==> src/rtl/dna_pkg.sv <==
// Shared constants and types for the device-DNA authentication and report block.
// Frame layout: header, 8 DNA bytes (MSB first), status, XOR checksum of bytes 2..10.
package dna_pkg;

   localparam int DNA_W     = 57;
   localparam int FRAME_LEN = 11;
   localparam int IDX_W     = 4;
   localparam int CNT_W     = 16;

   localparam logic [7:0] DEF_HDR_BYTE = 8'hA5;

   // Status byte: {5'b0, dna_timeout, auth_fail, auth_ok}
   localparam int STAT_OK_BIT   = 0;
   localparam int STAT_FAIL_BIT = 1;
   localparam int STAT_TO_BIT   = 2;

   typedef enum logic [1:0] {
      ST_WAIT_DNA = 2'd0,
      ST_CHECK    = 2'd1,
      ST_SEND     = 2'd2,
      ST_DONE     = 2'd3
   } state_e;

endpackage

==> src/rtl/dna_frame_mux.sv <==
// Purely combinational frame byte selector and checksum generator.
// Zero latency; output follows byte_idx, so it holds whenever the index holds.
module dna_frame_mux
   import dna_pkg::*;
#(
   parameter logic [7:0] HDR_BYTE = DEF_HDR_BYTE
) (
   input  logic [IDX_W-1:0] byte_idx,
   input  logic [DNA_W-1:0] dna_lat,
   input  logic [7:0]       status,
   output logic [7:0]       frame_byte
);

   logic [63:0] dna_word;
   logic [7:0]  csum;

   assign dna_word = {7'b0, dna_lat};

   always_comb begin
      csum = status;
      for (int i = 0; i < 8; i++) begin
         csum = csum ^ dna_word[8*i +: 8];
      end
   end

   // Index 0 is the header, 1..8 walk the DNA word from its top byte down.
   always_comb begin
      frame_byte = 8'h00;
      if (byte_idx == 4'd0) begin
         frame_byte = HDR_BYTE;
      end else if (byte_idx == 4'd9) begin
         frame_byte = status;
      end else if (byte_idx == 4'd10) begin
         frame_byte = csum;
      end else begin
         for (int k = 1; k <= 8; k++) begin
            if (byte_idx == 4'(k)) begin
               frame_byte = dna_word[8*(8-k) +: 8];
            end
         end
      end
   end

endmodule

==> src/rtl/dna_auth_report.sv <==
// Latches device DNA once, compares it with the authorised value and streams an 11-byte report.
// First tx_valid two cycles after dna_valid is sampled; tx_data/index hold until tx_valid&&tx_ready.
module dna_auth_report
   import dna_pkg::*;
#(
   parameter logic [DNA_W-1:0] EXPECTED_DNA   = 57'h123456789ABCDE,
   parameter int unsigned      TIMEOUT_CYCLES = 1024,
   parameter logic [7:0]       HDR_BYTE       = DEF_HDR_BYTE
) (
   input  logic             sys_clk,
   input  logic             sys_rst,
   input  logic [DNA_W-1:0] dna_data,
   input  logic             dna_valid,
   input  logic             report_req,
   output logic [7:0]       tx_data,
   output logic             tx_valid,
   input  logic             tx_ready,
   output logic             auth_ok,
   output logic             auth_fail,
   output logic             dna_timeout,
   output logic             busy
);

   localparam logic [CNT_W-1:0] TO_LIMIT = CNT_W'(TIMEOUT_CYCLES);

   state_e             state;
   state_e             state_nxt;
   logic [DNA_W-1:0]   dna_lat;
   logic [CNT_W-1:0]   wait_cnt;
   logic [CNT_W-1:0]   wait_inc;
   logic [IDX_W-1:0]   byte_idx;
   logic               handshake;
   logic               last_byte;
   logic [7:0]         status;
   logic [7:0]         mux_byte;

   assign handshake = (state == ST_SEND) && tx_ready;
   assign last_byte = (byte_idx == IDX_W'(FRAME_LEN - 1));
   assign wait_inc  = wait_cnt + CNT_W'(1);

   always_ff @(posedge sys_clk) begin
      if (sys_rst) begin
         state <= ST_WAIT_DNA;
      end else begin
         state <= state_nxt;
      end
   end

   // Only DONE listens to report_req, so requests elsewhere are dropped, not queued.
   always_comb begin
      state_nxt = state;
      case (state)
         ST_WAIT_DNA: if (dna_valid) state_nxt = ST_CHECK;
         ST_CHECK:    state_nxt = ST_SEND;
         ST_SEND:     if (handshake && last_byte) state_nxt = ST_DONE;
         ST_DONE:     if (report_req) state_nxt = ST_SEND;
         default:     state_nxt = ST_WAIT_DNA;
      endcase
   end

   always_ff @(posedge sys_clk) begin
      if (sys_rst) begin
         dna_lat     <= '0;
         wait_cnt    <= '0;
         dna_timeout <= 1'b0;
         auth_ok     <= 1'b0;
         auth_fail   <= 1'b0;
         byte_idx    <= '0;
      end else begin
         if (state == ST_WAIT_DNA) begin
            // Counter saturates at the limit; a late dna_valid is still latched.
            if (wait_cnt != TO_LIMIT) begin
               wait_cnt <= wait_inc;
               if (wait_inc == TO_LIMIT) begin
                  dna_timeout <= 1'b1;
               end
            end
            if (dna_valid) begin
               dna_lat <= dna_data;
            end
         end

         if (state == ST_CHECK) begin
            auth_ok   <= (dna_lat == EXPECTED_DNA);
            auth_fail <= (dna_lat != EXPECTED_DNA);
         end

         if (handshake) begin
            byte_idx <= last_byte ? '0 : byte_idx + IDX_W'(1);
         end else if ((state == ST_DONE) && report_req) begin
            byte_idx <= '0;
         end
      end
   end

   always_comb begin
      status                = 8'h00;
      status[STAT_OK_BIT]   = auth_ok;
      status[STAT_FAIL_BIT] = auth_fail;
      status[STAT_TO_BIT]   = dna_timeout;
   end

   dna_frame_mux #(
      .HDR_BYTE   (HDR_BYTE)
   ) u_frame_mux (
      .byte_idx   (byte_idx),
      .dna_lat    (dna_lat),
      .status     (status),
      .frame_byte (mux_byte)
   );

   assign tx_valid = (state == ST_SEND);
   assign busy     = (state == ST_SEND);
   assign tx_data  = (state == ST_SEND) ? mux_byte : 8'h00;

endmodule

==> config.mk <==
export PLATFORM = ihp-sg13g2
export DESIGN_NAME = dna_auth_report
export DESIGN_NICKNAME = d
export VERILOG_FILES = /design/src/rtl/dna_pkg.sv /design/src/rtl/dna_frame_mux.sv /design/src/rtl/dna_auth_report.sv
export SDC_FILE = /design/constraint.sdc
export NUM_CORES = 1
export LEC_CHECK = 0
export ABC_AREA = 1
export CAP_MARGIN = 20
export CORE_MARGIN = 22
export CORE_UTILIZATION = 63
export DETAILED_ROUTE_END_ITERATION = 8
export DONT_BUFFER_PORTS = 1
export PLACE_DENSITY = 0.81
export SYNTH_ARGS = -nofsm -noshare
export SYNTH_HDL_FRONTEND = slang
export SYNTH_SLANG_ARGS = --single-unit
==> constraint.sdc <==
create_clock -name sys_clk -period 1.2 [get_ports sys_clk]
set_input_delay 0.3 -clock sys_clk [delete_from_list [all_inputs] [get_ports sys_clk]]
set_output_delay 0.3 -clock sys_clk [all_outputs]
set_load 0.05 [all_outputs]
## After elaboration in Yosys (flattened, before gate mapping)

Cells that the tools add are included.

- Output and inout port bits: 13
- Flip-flop bits (word level): 82
- Logic and storage cells: 66

- Mux-type cells: 19
- $add $sub $neg: 2
- Reduce and logical (&&, ||, !) cells: 10
- Bitwise gates (word level): 8
- Equal/unequal tests: 20

Operator list:

| cell | count |
|---|---|
| two-way mux 8 bit | 11 |
| equality test 57 x 53 -> 1 bit, second input constant | 1 |
| inequality test 57 x 53 -> 1 bit, second input constant | 1 |
| bitwise XOR 8 bit | 6 |
| adder 16 x 1 -> 16 bit, second input constant | 1 |
| equality test 16 x 11 -> 1 bit, second input constant | 1 |
| equality test 4 x 3 -> 1 bit, second input constant | 4 |
| inequality test 16 x 11 -> 1 bit, second input constant | 1 |
| equality test 4 bit, second input constant | 3 |
| two-way mux 4 bit | 3 |
| equality test 4 x 2 -> 1 bit, second input constant | 2 |
| case mux 2 bit (4 select lines) | 1 |
| bitwise XOR 3 x 8 -> 8 bit | 1 |
| bitwise XOR 8 x 1 -> 8 bit | 1 |
| two-way mux 2 bit | 3 |
| AND reduction 3 bit | 2 |
| adder 4 x 1 -> 4 bit, second input constant | 1 |
| equality test 2 bit, second input constant | 2 |
| equality test 4 x 1 -> 1 bit, second input constant | 1 |
| logical NOT 4 bit | 1 |
| inequality test 2 bit, second input constant | 2 |
| AND reduction 2 bit | 2 |
| logical AND 1 bit | 3 |
| equality test 2 x 1 -> 1 bit, second input constant | 1 |
| other kinds (4) | 4 |

## Longest topological paths before layout

Gate-level depths: netlist (run 1).

- Word-level depth: 13
- Depth in mapped cells: 12

## Hierarchy

A second synthesis (run 1) with hierarchy kept.

- Cells, all modules: 680
- Area total of the unflattened synthesis: 9233.0 um2

By module, submodules not included:

| module | times used | area each (um2) | cells an instance |
|---|---|---|---|
| dna_auth_report | 1 | 6947.3 | 446 |
| dna_frame_mux | 1 | 2285.7 | 234 |

## Worst setup path before layout (run 1)

No wires, ideal clock.

- Path kind: register to output
- Start: register state[1]
- End: output port tx_data[0]
- Buffers on the path: 0
- Stages on the path, launching flop included: 5
- Arrival: 1230 ps
- Path slack: -330 ps
- Cells stage by stage: dfrbpq_1 inv_1 nor2_1 inv_1 a21oi_1

- Cells in the longest elaborated chain, start to end: 2

Ends and longest elaborated chain:

| what | RTL line | source |
|---|---|---|
| start, declared | dna_auth_report.sv:26 | `state_e state;` |
| start signal, assigned | dna_auth_report.sv:45 | `state <= state_nxt;` |
| equality test 2 bit | -- |  |
| named net busy | dna_auth_report.sv:21 | `output logic busy` |
| two-way mux 8 bit | dna_auth_report.sv:114 | `assign tx_data = (state == ST_SEND) ? mux_byte : 8'h00;` |
| end, declared | dna_auth_report.sv:15 | `output logic [7:0] tx_data,` |

The timed path passes the listed nets, and every way through them passes these cells.

## Worst setup path in the final report (run 1)

- Start: register byte_idx[2]
- End: output port tx_data[3]

- Cells in the longest elaborated chain, start to end: 12

Ends and longest elaborated chain:

| what | RTL line | source |
|---|---|---|
| start, declared | dna_auth_report.sv:31 | `logic [IDX_W-1:0] byte_idx;` |
| start signal, assigned | dna_auth_report.sv:89 | `byte_idx <= last_byte ? '0 : byte_idx + IDX_W'(1);` |
| equality test 4 x 2 -> 1 bit | dna_frame_mux.sv:37 | `if (byte_idx == 4'(k)) begin` |
| two-way mux 8 bit (7 in series) | dna_frame_mux.sv:37 |  |
| two-way mux 8 bit | dna_frame_mux.sv:33 | `end else if (byte_idx == 4'd10) begin` |
| two-way mux 8 bit | dna_frame_mux.sv:31 | `end else if (byte_idx == 4'd9) begin` |
| two-way mux 8 bit * | dna_frame_mux.sv:29 | `if (byte_idx == 4'd0) begin` |
| two-way mux 8 bit * | dna_auth_report.sv:114 |  |

Mark *: on every way between the ends. The rest lies on a longest branch, timed or not.

==> flow_summary.ini, run 1 <==
[status]
status = complete, but fails checks
violations = max-fanout violations, negative setup slack

[sta]
setup_viol = 10
slew_violations = 0
skew_ns = 0.004921
min_period_over_period_pct = 140.7
max_slew.worst_pin.slew_ns = 0.2514
rsz0062_at_grt = yes
finalHoldViolCount = 0
post-route-min-period_ns = 1.689
fmax_ghz = 0.5921
fin_hold_ws_ns = 0.01825
worst_slack_ns = -0.4888
drv_fanout = 1
max_slew_margin_pct = 89.97

[yosys]
synth_comb_area_leader = compound AO/OA/AOI/OAI gates
yosys_warnings = 1
synth_most_common_cell = inv_1
synth_xor_area_share_pct = 8.636
synthMuxAreaShare_pct = 0
syn_inst = 594
synth_common_cells = inv_1 (90), dfrbpq_1 (82), a21oi_1 (80)
yosys.area_share.simple_pct = 16.72
synth_compound_area_share_pct = 19.12
yosysTopAreaCell = dfrbpq_1
ys_types = 31
ys_top_cells_by_area = dfrbpq_1 (47%), a21oi_1 (8.5%), xnor2_1 (7.8%)
synth-seq-cells = 82
syn_area_um2 = 8573
synth_flop_cell = dfrbpq_1
synth-seq-area-share_pct = 46.86
netlist.area_leader.share_pct = 46.86
avgSynthCellArea_um2 = 14.43

[setup_path]
crit-reg2reg-launch = wait_cnt[10]$_SDFFE_PP0P_
crit_start = byte_idx[2]$_SDFFE_PP0P_
r2r_cells = 11
cp_slowest_stage_delay_ns = 0.21
crit_path_top_delay_cell = dfrbpq_2
crit_path_frequent_cell = nor2_2
critPathRequiredTime_ns = 0.90
cp_max_fo = 8
critPathArrivalTime_ns = 1.39
cp.depth = 9
end_kind = primary output
path_cells = inv_4, nor2_2, inv_2, nor2_2, buf_1, a22oi_1, and3_1, a21oi_2, buf_8
path_buf_inv = 4
worstSetupPathType = reg2out
critPathLaunchType = flop
cp_top_family = simple AND/OR/NAND/NOR gates

[floorplan]
die_w_um = 160.7
start_util_pct = 65.08
io_pins = 75
core.rowCount = 30
taps = 0
dieArea_um2 = 25810
die_y_um = 160.7
core-area_um2 = 13170

[final_layout]
syn_to_final_growth_pct = 29.27
fin_nets = 875
multiInputGateArea_um2 = 4023
final_cell_area_um2 = 11080
regArea_um2 = 4048
drive_gt1_share_pct = 16.10
fin_cells = 826
antenna_cells = 0
post-route-util_pct = 84.13
fillers = 483

[worst_hold_path]
worstHoldStart = sys_rst
whs_path_depth = 1
hold_class = in2reg

[power]
p_leak_nw = 209.6
powerDensity_nw_per_um2 = 617.0
switchingPower_mw = 1.449
p_comb_share_pct = 13.7
pwr-share-clk_pct = 26.7
p_seq_share_pct = 59.6
ir_drop_mv = 9.905
p_int_mw = 5.389
p_total_mw = 6.838
swShare_pct = 21.19

[drt]
dr.first_iter.drc_count = 449
ant_nets = 0
via_per_inst = 5.992
first_pass_iters = 4
metal2_length_um = 11140
drcViolationCount = 0
vias = 4949
wl_metal4_um = 2039
post_drt_wl_per_cell_um = 26.01
top_layer = Metal5
totalWireLength_um = 21480
routed-wl-metal3_um = 8196

[place]
dp_hpwl_um = 16290
placedCellCount = 770
port_buffers = 0
gp_congestion = 0.5340
placed_area_um2 = 10160

[cts]
numClockSinks = 82
clockBufferDepth = 2
cts_tree = done
numCtsBuffers = 17
clk_pin_slew_ns = 0.04
ctsHtreeMaxLevel = 4
cts_root_buf = buf_4
clk_latency_ns = 0.34

[grt]
grt_max_degree = 20
grt_pass1_wl_um = 30760
overflow = 0
grt_use_total_pct = 10.52
grt_pass1_vias = 4612
antenna_found_initial = 0

[job]
drv_cap = 0
-- layer usage --
layer	track usage, %	up-vias
Metal1	-	2414
Metal4	1.112	16
Metal3	15.01	311
Metal2	27.62	2208
Metal5	0	-
-- registers in the layout (all words and copies together) (netlist names) --
signal       count
dna_lat         57
wait_cnt        16
byte_idx         4
state            2
auth_fail        1
auth_ok          1
dna_timeout      1
-- cell usage in the layout (no fill, tap or decap), drive strengths merged, types with 7 or more instances in the layout --
cell type	synthesis	routed
dfrbpq	82	82
a21oi	81	81
nor3	16	16
buf	24	156
xnor2	46	46
o21ai	71	71
inv	96	110
nor2	52	52
a22oi	21	21
tiehi	1	82
nand4	8	8
nand3	7	7
nand2	52	52
nor4	16	16
-- power groups by stage --
stage / clock network, mW / logic [mW] / registers (mW)
floorplan: 0 / 0.565 / 4.08
global placement: 0 / 0.818 / 4.09
detailed placement: 0 / 0.848 / 4.10
CTS: 1.84 / 0.863 / 4.06
global route: 1.94 / 1.02 / 4.09
finish: 1.83 / 0.936 / 4.08
-- cell families after synthesis --
| logic type | after synthesis |
|---|---|
| compound gates | 175 |
| simple gates | 165 |
| buf+inv | 120 |
| flops | 82 |
| xor+xnor | 51 |
| other cells | 1 |
-- area by class of cell --
cell class              instances  share of cell area (%)
inverters                      96                   5.108
multi-input cells             391                   36.30
tie cells                      82                   5.370
clock buffers                  18                   3.602
repair buffers                143                   12.41
clock inverters                14                  0.6876
flip-flops and latches         82                   36.53
-- worst paths after layout --
path	end	slack, ns
setup reg to reg	wait_cnt[10]$_SDFFE_PP0P_	0.02
setup / recovery	tx_data[3]	-0.49
hold reg to reg	wait_cnt[2]$_SDFFE_PP0P_	0.31
hold / removal	byte_idx[1]$_SDFFE_PP0P_	0.02
-- through the flow --
stage | TNS [ns] | worst slack [ns]
6_report | -3.840 | -0.4888
5_1_grt | -4.770 | -0.5718
4_1_cts | -3.473 | -0.4471
3_5_place_dp | -2.146 | -0.2410
3_3_place_gp | -0.4531 | -0.06361
2_1_floorplan | -0.06152 | -0.03255
-- worst register-to-register path, delay by kind of cell (launching register included) --
kind,cells,stage delay (ns)
buffers and inverters,3,0.27
AO/OA/AOI/OAI,1,0.07
flip-flops,1,0.19
AND/OR/NAND/NOR,7,0.51
-- repair_timing --
| action | in CTS | in global routing |
|---|---|---|
| hold buffers | 0 | 5 |
| pin swaps | 11 | 23 |
| setup buffers | 6 | 14 |
| hold endpoints to repair | 0 | 4 |
| resized for setup | 14 | 40 |
| endpoints found under the setup margin | 26 | 25 |
No activity file was read; power rests on OpenSTA's default activity.
==> inputs of run 2 (changes only) <==
--- a/config.mk
+++ b/config.mk
@@ -7,8 +7,10 @@
 export LEC_CHECK = 0
 export ABC_AREA = 1
 export CAP_MARGIN = 20
+export CELL_PAD_IN_SITES_DETAIL_PLACEMENT = 1
+export CELL_PAD_IN_SITES_GLOBAL_PLACEMENT = 2
 export CORE_MARGIN = 22
-export CORE_UTILIZATION = 63
+export CORE_UTILIZATION = 40
 export DETAILED_ROUTE_END_ITERATION = 8
 export DONT_BUFFER_PORTS = 1
 export PLACE_DENSITY = 0.81
==> flow_summary.ini, run 2 (synthesis results as in run 1) <==
[cts]
numCtsBuffers = 17
cts_tree = done
cts_root_buf = buf_8
postCtsHoldBufs = 0
numClockSinks = 82
clk_latency_ns = 0.30
clockBufferDepth = 2
ctsHtreeMaxLevel = 4
clk_pin_slew_ns = 0.03

[power]
pwr-share-clk_pct = 37.4
ir_drop_mv = 13.78
p_total_mw = 7.978
switchingPower_mw = 1.630
p_comb_share_pct = 11.4
p_leak_nw = 585.6
p_seq_share_pct = 51.2
swShare_pct = 20.43
powerDensity_nw_per_um2 = 712.2
p_int_mw = 6.348

[place]
placedCellCount = 762
gp_congestion = 0.5322
place_ws_ns = -0.1395
port_buffers = 0
dp_hpwl_um = 18730
placed_area_um2 = 10080

[final_layout]
largest_register = dna_lat
mostFrequentLayoutCells = buf_1 (98), inv_1 (93), tiehi (82)
syn_to_final_growth_pct = 30.67
fillers = 1503
fin_nets = 859
top_regs = dna_lat x57, wait_cnt x16, byte_idx x4
drive_gt1_share_pct = 15.45
antenna_cells = 0
largest_reg_flops = 57
final_cell_area_um2 = 11200
layout_commonest_cell = buf_1
fin_cells = 809

[setup_path]
crit_path_frequent_cell = nor2_2
path_cells = inv_4, nor2_2, inv_2, nor2_2, buf_1, a22oi_1, and4_1, a21oi_2, buf_8
crit_path_top_delay_cell = dfrbpq_2
r2r_cells = 7
rr_endpoint = dna_timeout$_SDFFE_PP0P_
end_kind = primary output
critPathArrivalTime_ns = 1.33
cp_max_fo = 3
critPathLaunchType = flop
worstSetupPathType = reg2out
crit_start = byte_idx[2]$_SDFFE_PP0P_
crit-reg2reg-launch = wait_cnt[12]$_SDFFE_PP0P_
worstSetupEndpoint = tx_data[1]
critPathRequiredTime_ns = 0.90
cp_slowest_stage_delay_ns = 0.21
r2r_setup_slack_ns = 0.07

[grt]
antenna_found_initial = 0
grt_max_degree = 20
grt_pass1_wl_um = 34240
overflow = 0
grt_pass1_vias = 4905
grt_use_total_pct = 8.575

[drt]
ant_nets = 0
drcViolationCount = 0
dr.first_iter.drc_count = 261
totalWireLength_um = 22970
via_per_inst = 5.669
first_pass_iters = 4
vias = 4586
post_drt_wl_per_cell_um = 28.39

[sta]
rsz0062_at_grt = yes
max_slew.worst_pin.slew_ns = 0.2596
skew_ns = 0.003643
fmax_ghz = 0.6123
drv_fanout = 1
max_slew_margin_pct = 89.65
min_period_over_period_pct = 136.1
worst_slack_ns = -0.4332
setup_viol = 8
slew_violations = 0
post-route-min-period_ns = 1.633
fin_hold_ws_ns = 0.05749
finalHoldViolCount = 0

[worst_hold_path]
hold_class = in2reg

[status]
status = complete, but fails checks
violations = max-fanout violations, negative setup slack

[floorplan]
core-area_um2 = 20960
die_y_um = 190.4
die_w_um = 190.4
io_pins = 75
taps = 0
core.rowCount = 38
start_util_pct = 40.90
dieArea_um2 = 36250

[job]
drv_cap = 0
==> run 2: changes by cell type in the layout (fill, tap and decap cells not counted), moves of 3 or more <==
cell,before,now
buf_1,108,98
buf_16,0,16
buf_4,7,3
buf_8,30,16
dfrbpq_1,65,62
dfrbpq_2,17,20
dlygate4sd3_1,5,0
nor4_1,8,13
nor4_2,8,3
==> run 2: layout make-up <==
| type | instances | area (µm²) | area share (%) |
|---|---|---|---|
| Sequential cell | 82 | 4053 | 36.18 |
| Clock inverter | 14 | 76.20 | 0.6803 |
| Clock buffer | 17 | 749.3 | 6.689 |
| Inverter | 96 | 567.9 | 5.070 |
| Timing Repair Buffer | 127 | 1208 | 10.79 |
| Multi-Input combinational cell | 391 | 3952 | 35.28 |
| Tie cell | 82 | 595.1 | 5.313 |
==> run 2: per-stage QoR <==
step	setup TNS, ns	util (%)
6_report	-3.345	53.45
3_3_place_gp	-0.7739	48.11
4_1_cts	-3.323	52.86
5_1_grt	-4.147	53.45
2_1_floorplan	-0.06152	-
3_5_place_dp	-1.068	48.11
==> run 2: worst min path at each step <==
stage | from | endpoint | slack [ns] | cells after the start
floorplan | wait_cnt[2]$_SDFFE_PP0P_ | wait_cnt[2]$_SDFFE_PP0P_ | 0.29 | 2
global placement | wait_cnt[10]$_SDFFE_PP0P_ | wait_cnt[10]$_SDFFE_PP0P_ | 0.31 | 2
detailed placement | wait_cnt[10]$_SDFFE_PP0P_ | wait_cnt[10]$_SDFFE_PP0P_ | 0.31 | 2
CTS | sys_rst | wait_cnt[10]$_SDFFE_PP0P_ | 0.05 | 1
global route | sys_rst | wait_cnt[10]$_SDFFE_PP0P_ | 0.05 | 1
finish | sys_rst | dna_timeout$_SDFFE_PP0P_ | 0.06 | 1
==> run 2: power by group through the flow <==
stage                     logic, mW  clock network (mW)  registers, mW
final                         0.910                2.98           4.08
after detailed placement      0.869                   0           4.11
after global routing           1.01                3.13           4.10
after CTS                     0.895                3.03           4.08
after global placement        0.841                   0           4.10
after floorplan               0.565                   0           4.08
==> run 2: repair_timing <==
item / 4_1_cts / 5_1_grt
hold endpoints to repair: 0 / 0
pin swaps: 8 / 15
setup endpoints to repair: 22 / 18
setup buffers: 9 / 7
gates resized for setup: 22 / 19
==> run 2: metal layers <==
layer	wire length (µm)	vias up	GRT usage (%)
Metal4	801	2	0
Metal3	10560	112	14.34
Metal2	11610	2088	20.62
Metal5	0	-	0
Metal1	-	2384	-
==> run 2: critical path, delay by kind of cell (launching register included) <==
family          cells  cell delay [ns]
simple gates        3             0.35
buf+inv             4             0.31
compound gates      2             0.16
flops               1             0.21
==> inputs of run 3 (changes only) <==
--- a/config.mk
+++ b/config.mk
@@ -17,3 +17,4 @@
 export SYNTH_ARGS = -nofsm -noshare
 export SYNTH_HDL_FRONTEND = slang
 export SYNTH_SLANG_ARGS = --single-unit
+export TNS_END_PERCENT = 1
==> flow_summary.ini, run 3 (synthesis results as in run 1) <==
[floorplan]
dieArea_um2 = 36250
io_pins = 75
core-area_um2 = 20960
taps = 0
die_y_um = 190.4
start_util_pct = 40.90
core.rowCount = 38
die_w_um = 190.4

[setup_path]
critPathLaunchType = flop
cp.depth = 9
crit-reg2reg-launch = wait_cnt[11]$_SDFFE_PP0P_
critPathArrivalTime_ns = 1.33
cp_top_family = buffers and inverters
r2r_setup_slack_ns = -0.01
path_cells = buf_8, nor2_2, inv_4, nor2_2, buf_2, a22oi_1, and3_1, a21oi_2, buf_8
cp_max_fo = 5
crit_start = byte_idx[0]$_SDFFE_PP0P_
worstSetupPathType = reg2out
cp_slowest_stage_delay_ns = 0.21
worstSetupEndpoint = tx_data[3]
end_kind = primary output
rr_endpoint = dna_timeout$_SDFFE_PP0P_
crit_path_top_delay_cell = dfrbpq_2
r2r_cells = 7
critPathRequiredTime_ns = 0.90
path_buf_inv = 4

[place]
gp_congestion = 0.5392
dp_hpwl_um = 18570
port_buffers = 0

[final_layout]
regArea_um2 = 4037
drive_gt1_share_pct = 13.93
multiInputGateArea_um2 = 3930
largest_register = dna_lat
fillers = 1503
post-route-util_pct = 52.79
mostFrequentLayoutCells = inv_1 (96), buf_1 (83), tiehi (82)
antenna_cells = 0
fin_nets = 847
layout_commonest_cell = inv_1
syn_to_final_growth_pct = 29.06
top_regs = dna_lat x57, wait_cnt x16, byte_idx x4
largest_reg_flops = 57

[status]
status = complete, but fails checks
violations = max-fanout violations, negative setup slack

[sta]
slew_violations = 0
post-route-min-period_ns = 1.626
min_period_over_period_pct = 135.5
setup_viol = 9
drv_fanout = 1
rsz0062_at_grt = yes
skew_ns = 0.002961
fin_hold_ws_ns = 0.05854
max_slew.worst_pin.slew_ns = 0.2466
finalHoldViolCount = 0
fmax_ghz = 0.6148
worst_slack_ns = -0.4264
max_slew_margin_pct = 90.17

[drt]
via_per_inst = 5.557
dr.first_iter.drc_count = 194
first_pass_iters = 4
drcViolationCount = 0
post_drt_wl_per_cell_um = 28.26
totalWireLength_um = 22530
ant_nets = 0
vias = 4429

[cts]
clk_latency_ns = 0.29
ctsHtreeMaxLevel = 4
clockBufferDepth = 2
clk_pin_slew_ns = 0.03
cts_tree = done
numCtsBuffers = 17
numClockSinks = 82
postCtsHoldBufs = 0
cts_root_buf = buf_8

[power]
ir_drop_mv = 21.24
p_total_mw = 7.929
powerDensity_nw_per_um2 = 716.7
p_leak_nw = 593.6

[grt]
grt_pass1_wl_um = 33490
antenna_found_initial = 0
grt_max_degree = 20
grt_pass1_vias = 4748
overflow = 0
grt_use_total_pct = 8.415

[worst_hold_path]
hold_class = in2reg
worstHoldStart = sys_rst

[job]
drv_cap = 0
run 3: area by class of cell:
type                    count  area share (%)
clock inverters            14          0.6888
repair buffers            115           10.10
flip-flops and latches     82           36.49
multi-input cells         391           35.52
clock buffers              17           6.773
inverters                  96           5.051
tie cells                  82           5.379
run 3: repair_timing:
action | 4_1_cts | 5_1_grt
pin swaps | 10 | 10
setup buffers | 3 | 0
endpoints found under the setup margin | 57 | 60
resized for setup | 16 | 20
run 3: through the flow:
stage / area (µm²) / TNS, ns / worst slack [ns] / cells
2_1_floorplan: 9233 / -0.1612 / -0.03331 / 675
4_1_cts: 11000 / -3.585 / -0.4628 / 797
3_5_place_dp: 10070 / -3.347 / -0.1870 / 763
3_3_place_gp: 10070 / -1.258 / -0.1270 / 763
5_1_grt: 11060 / -5.129 / -0.5449 / 797
6_report: 11060 / -3.345 / -0.4264 / 797
run 3: routing by layer:
layer / track usage [%] / vias to the layer above / wire length, µm
Metal3: 14.28 / 91 / 10680
Metal1: - / 2362 / -
Metal2: 19.54 / 1974 / 10910
Metal4: 0.4222 / 2 / 921
Metal5: 0 / - / 18
run 3: report_power, final:
group | internal, mW | switching, mW
combinational | 0.353 | 0.531
sequential | 3.95 | 0.122
clock | 2.03 | 0.942
run 3: worst min path at each step:
stage / endpoint / slack, ns / cells past startpoint
after floorplan: wait_cnt[2]$_SDFFE_PP0P_ / 0.29 / 2
after global placement: wait_cnt[10]$_SDFFE_PP0P_ / 0.31 / 2
after detailed placement: wait_cnt[2]$_SDFFE_PP0P_ / 0.32 / 2
after CTS: dna_timeout$_SDFFE_PP0P_ / 0.05 / 1
after global routing: byte_idx[0]$_SDFFE_PP0P_ / 0.05 / 1
final: dna_timeout$_SDFFE_PP0P_ / 0.06 / 1
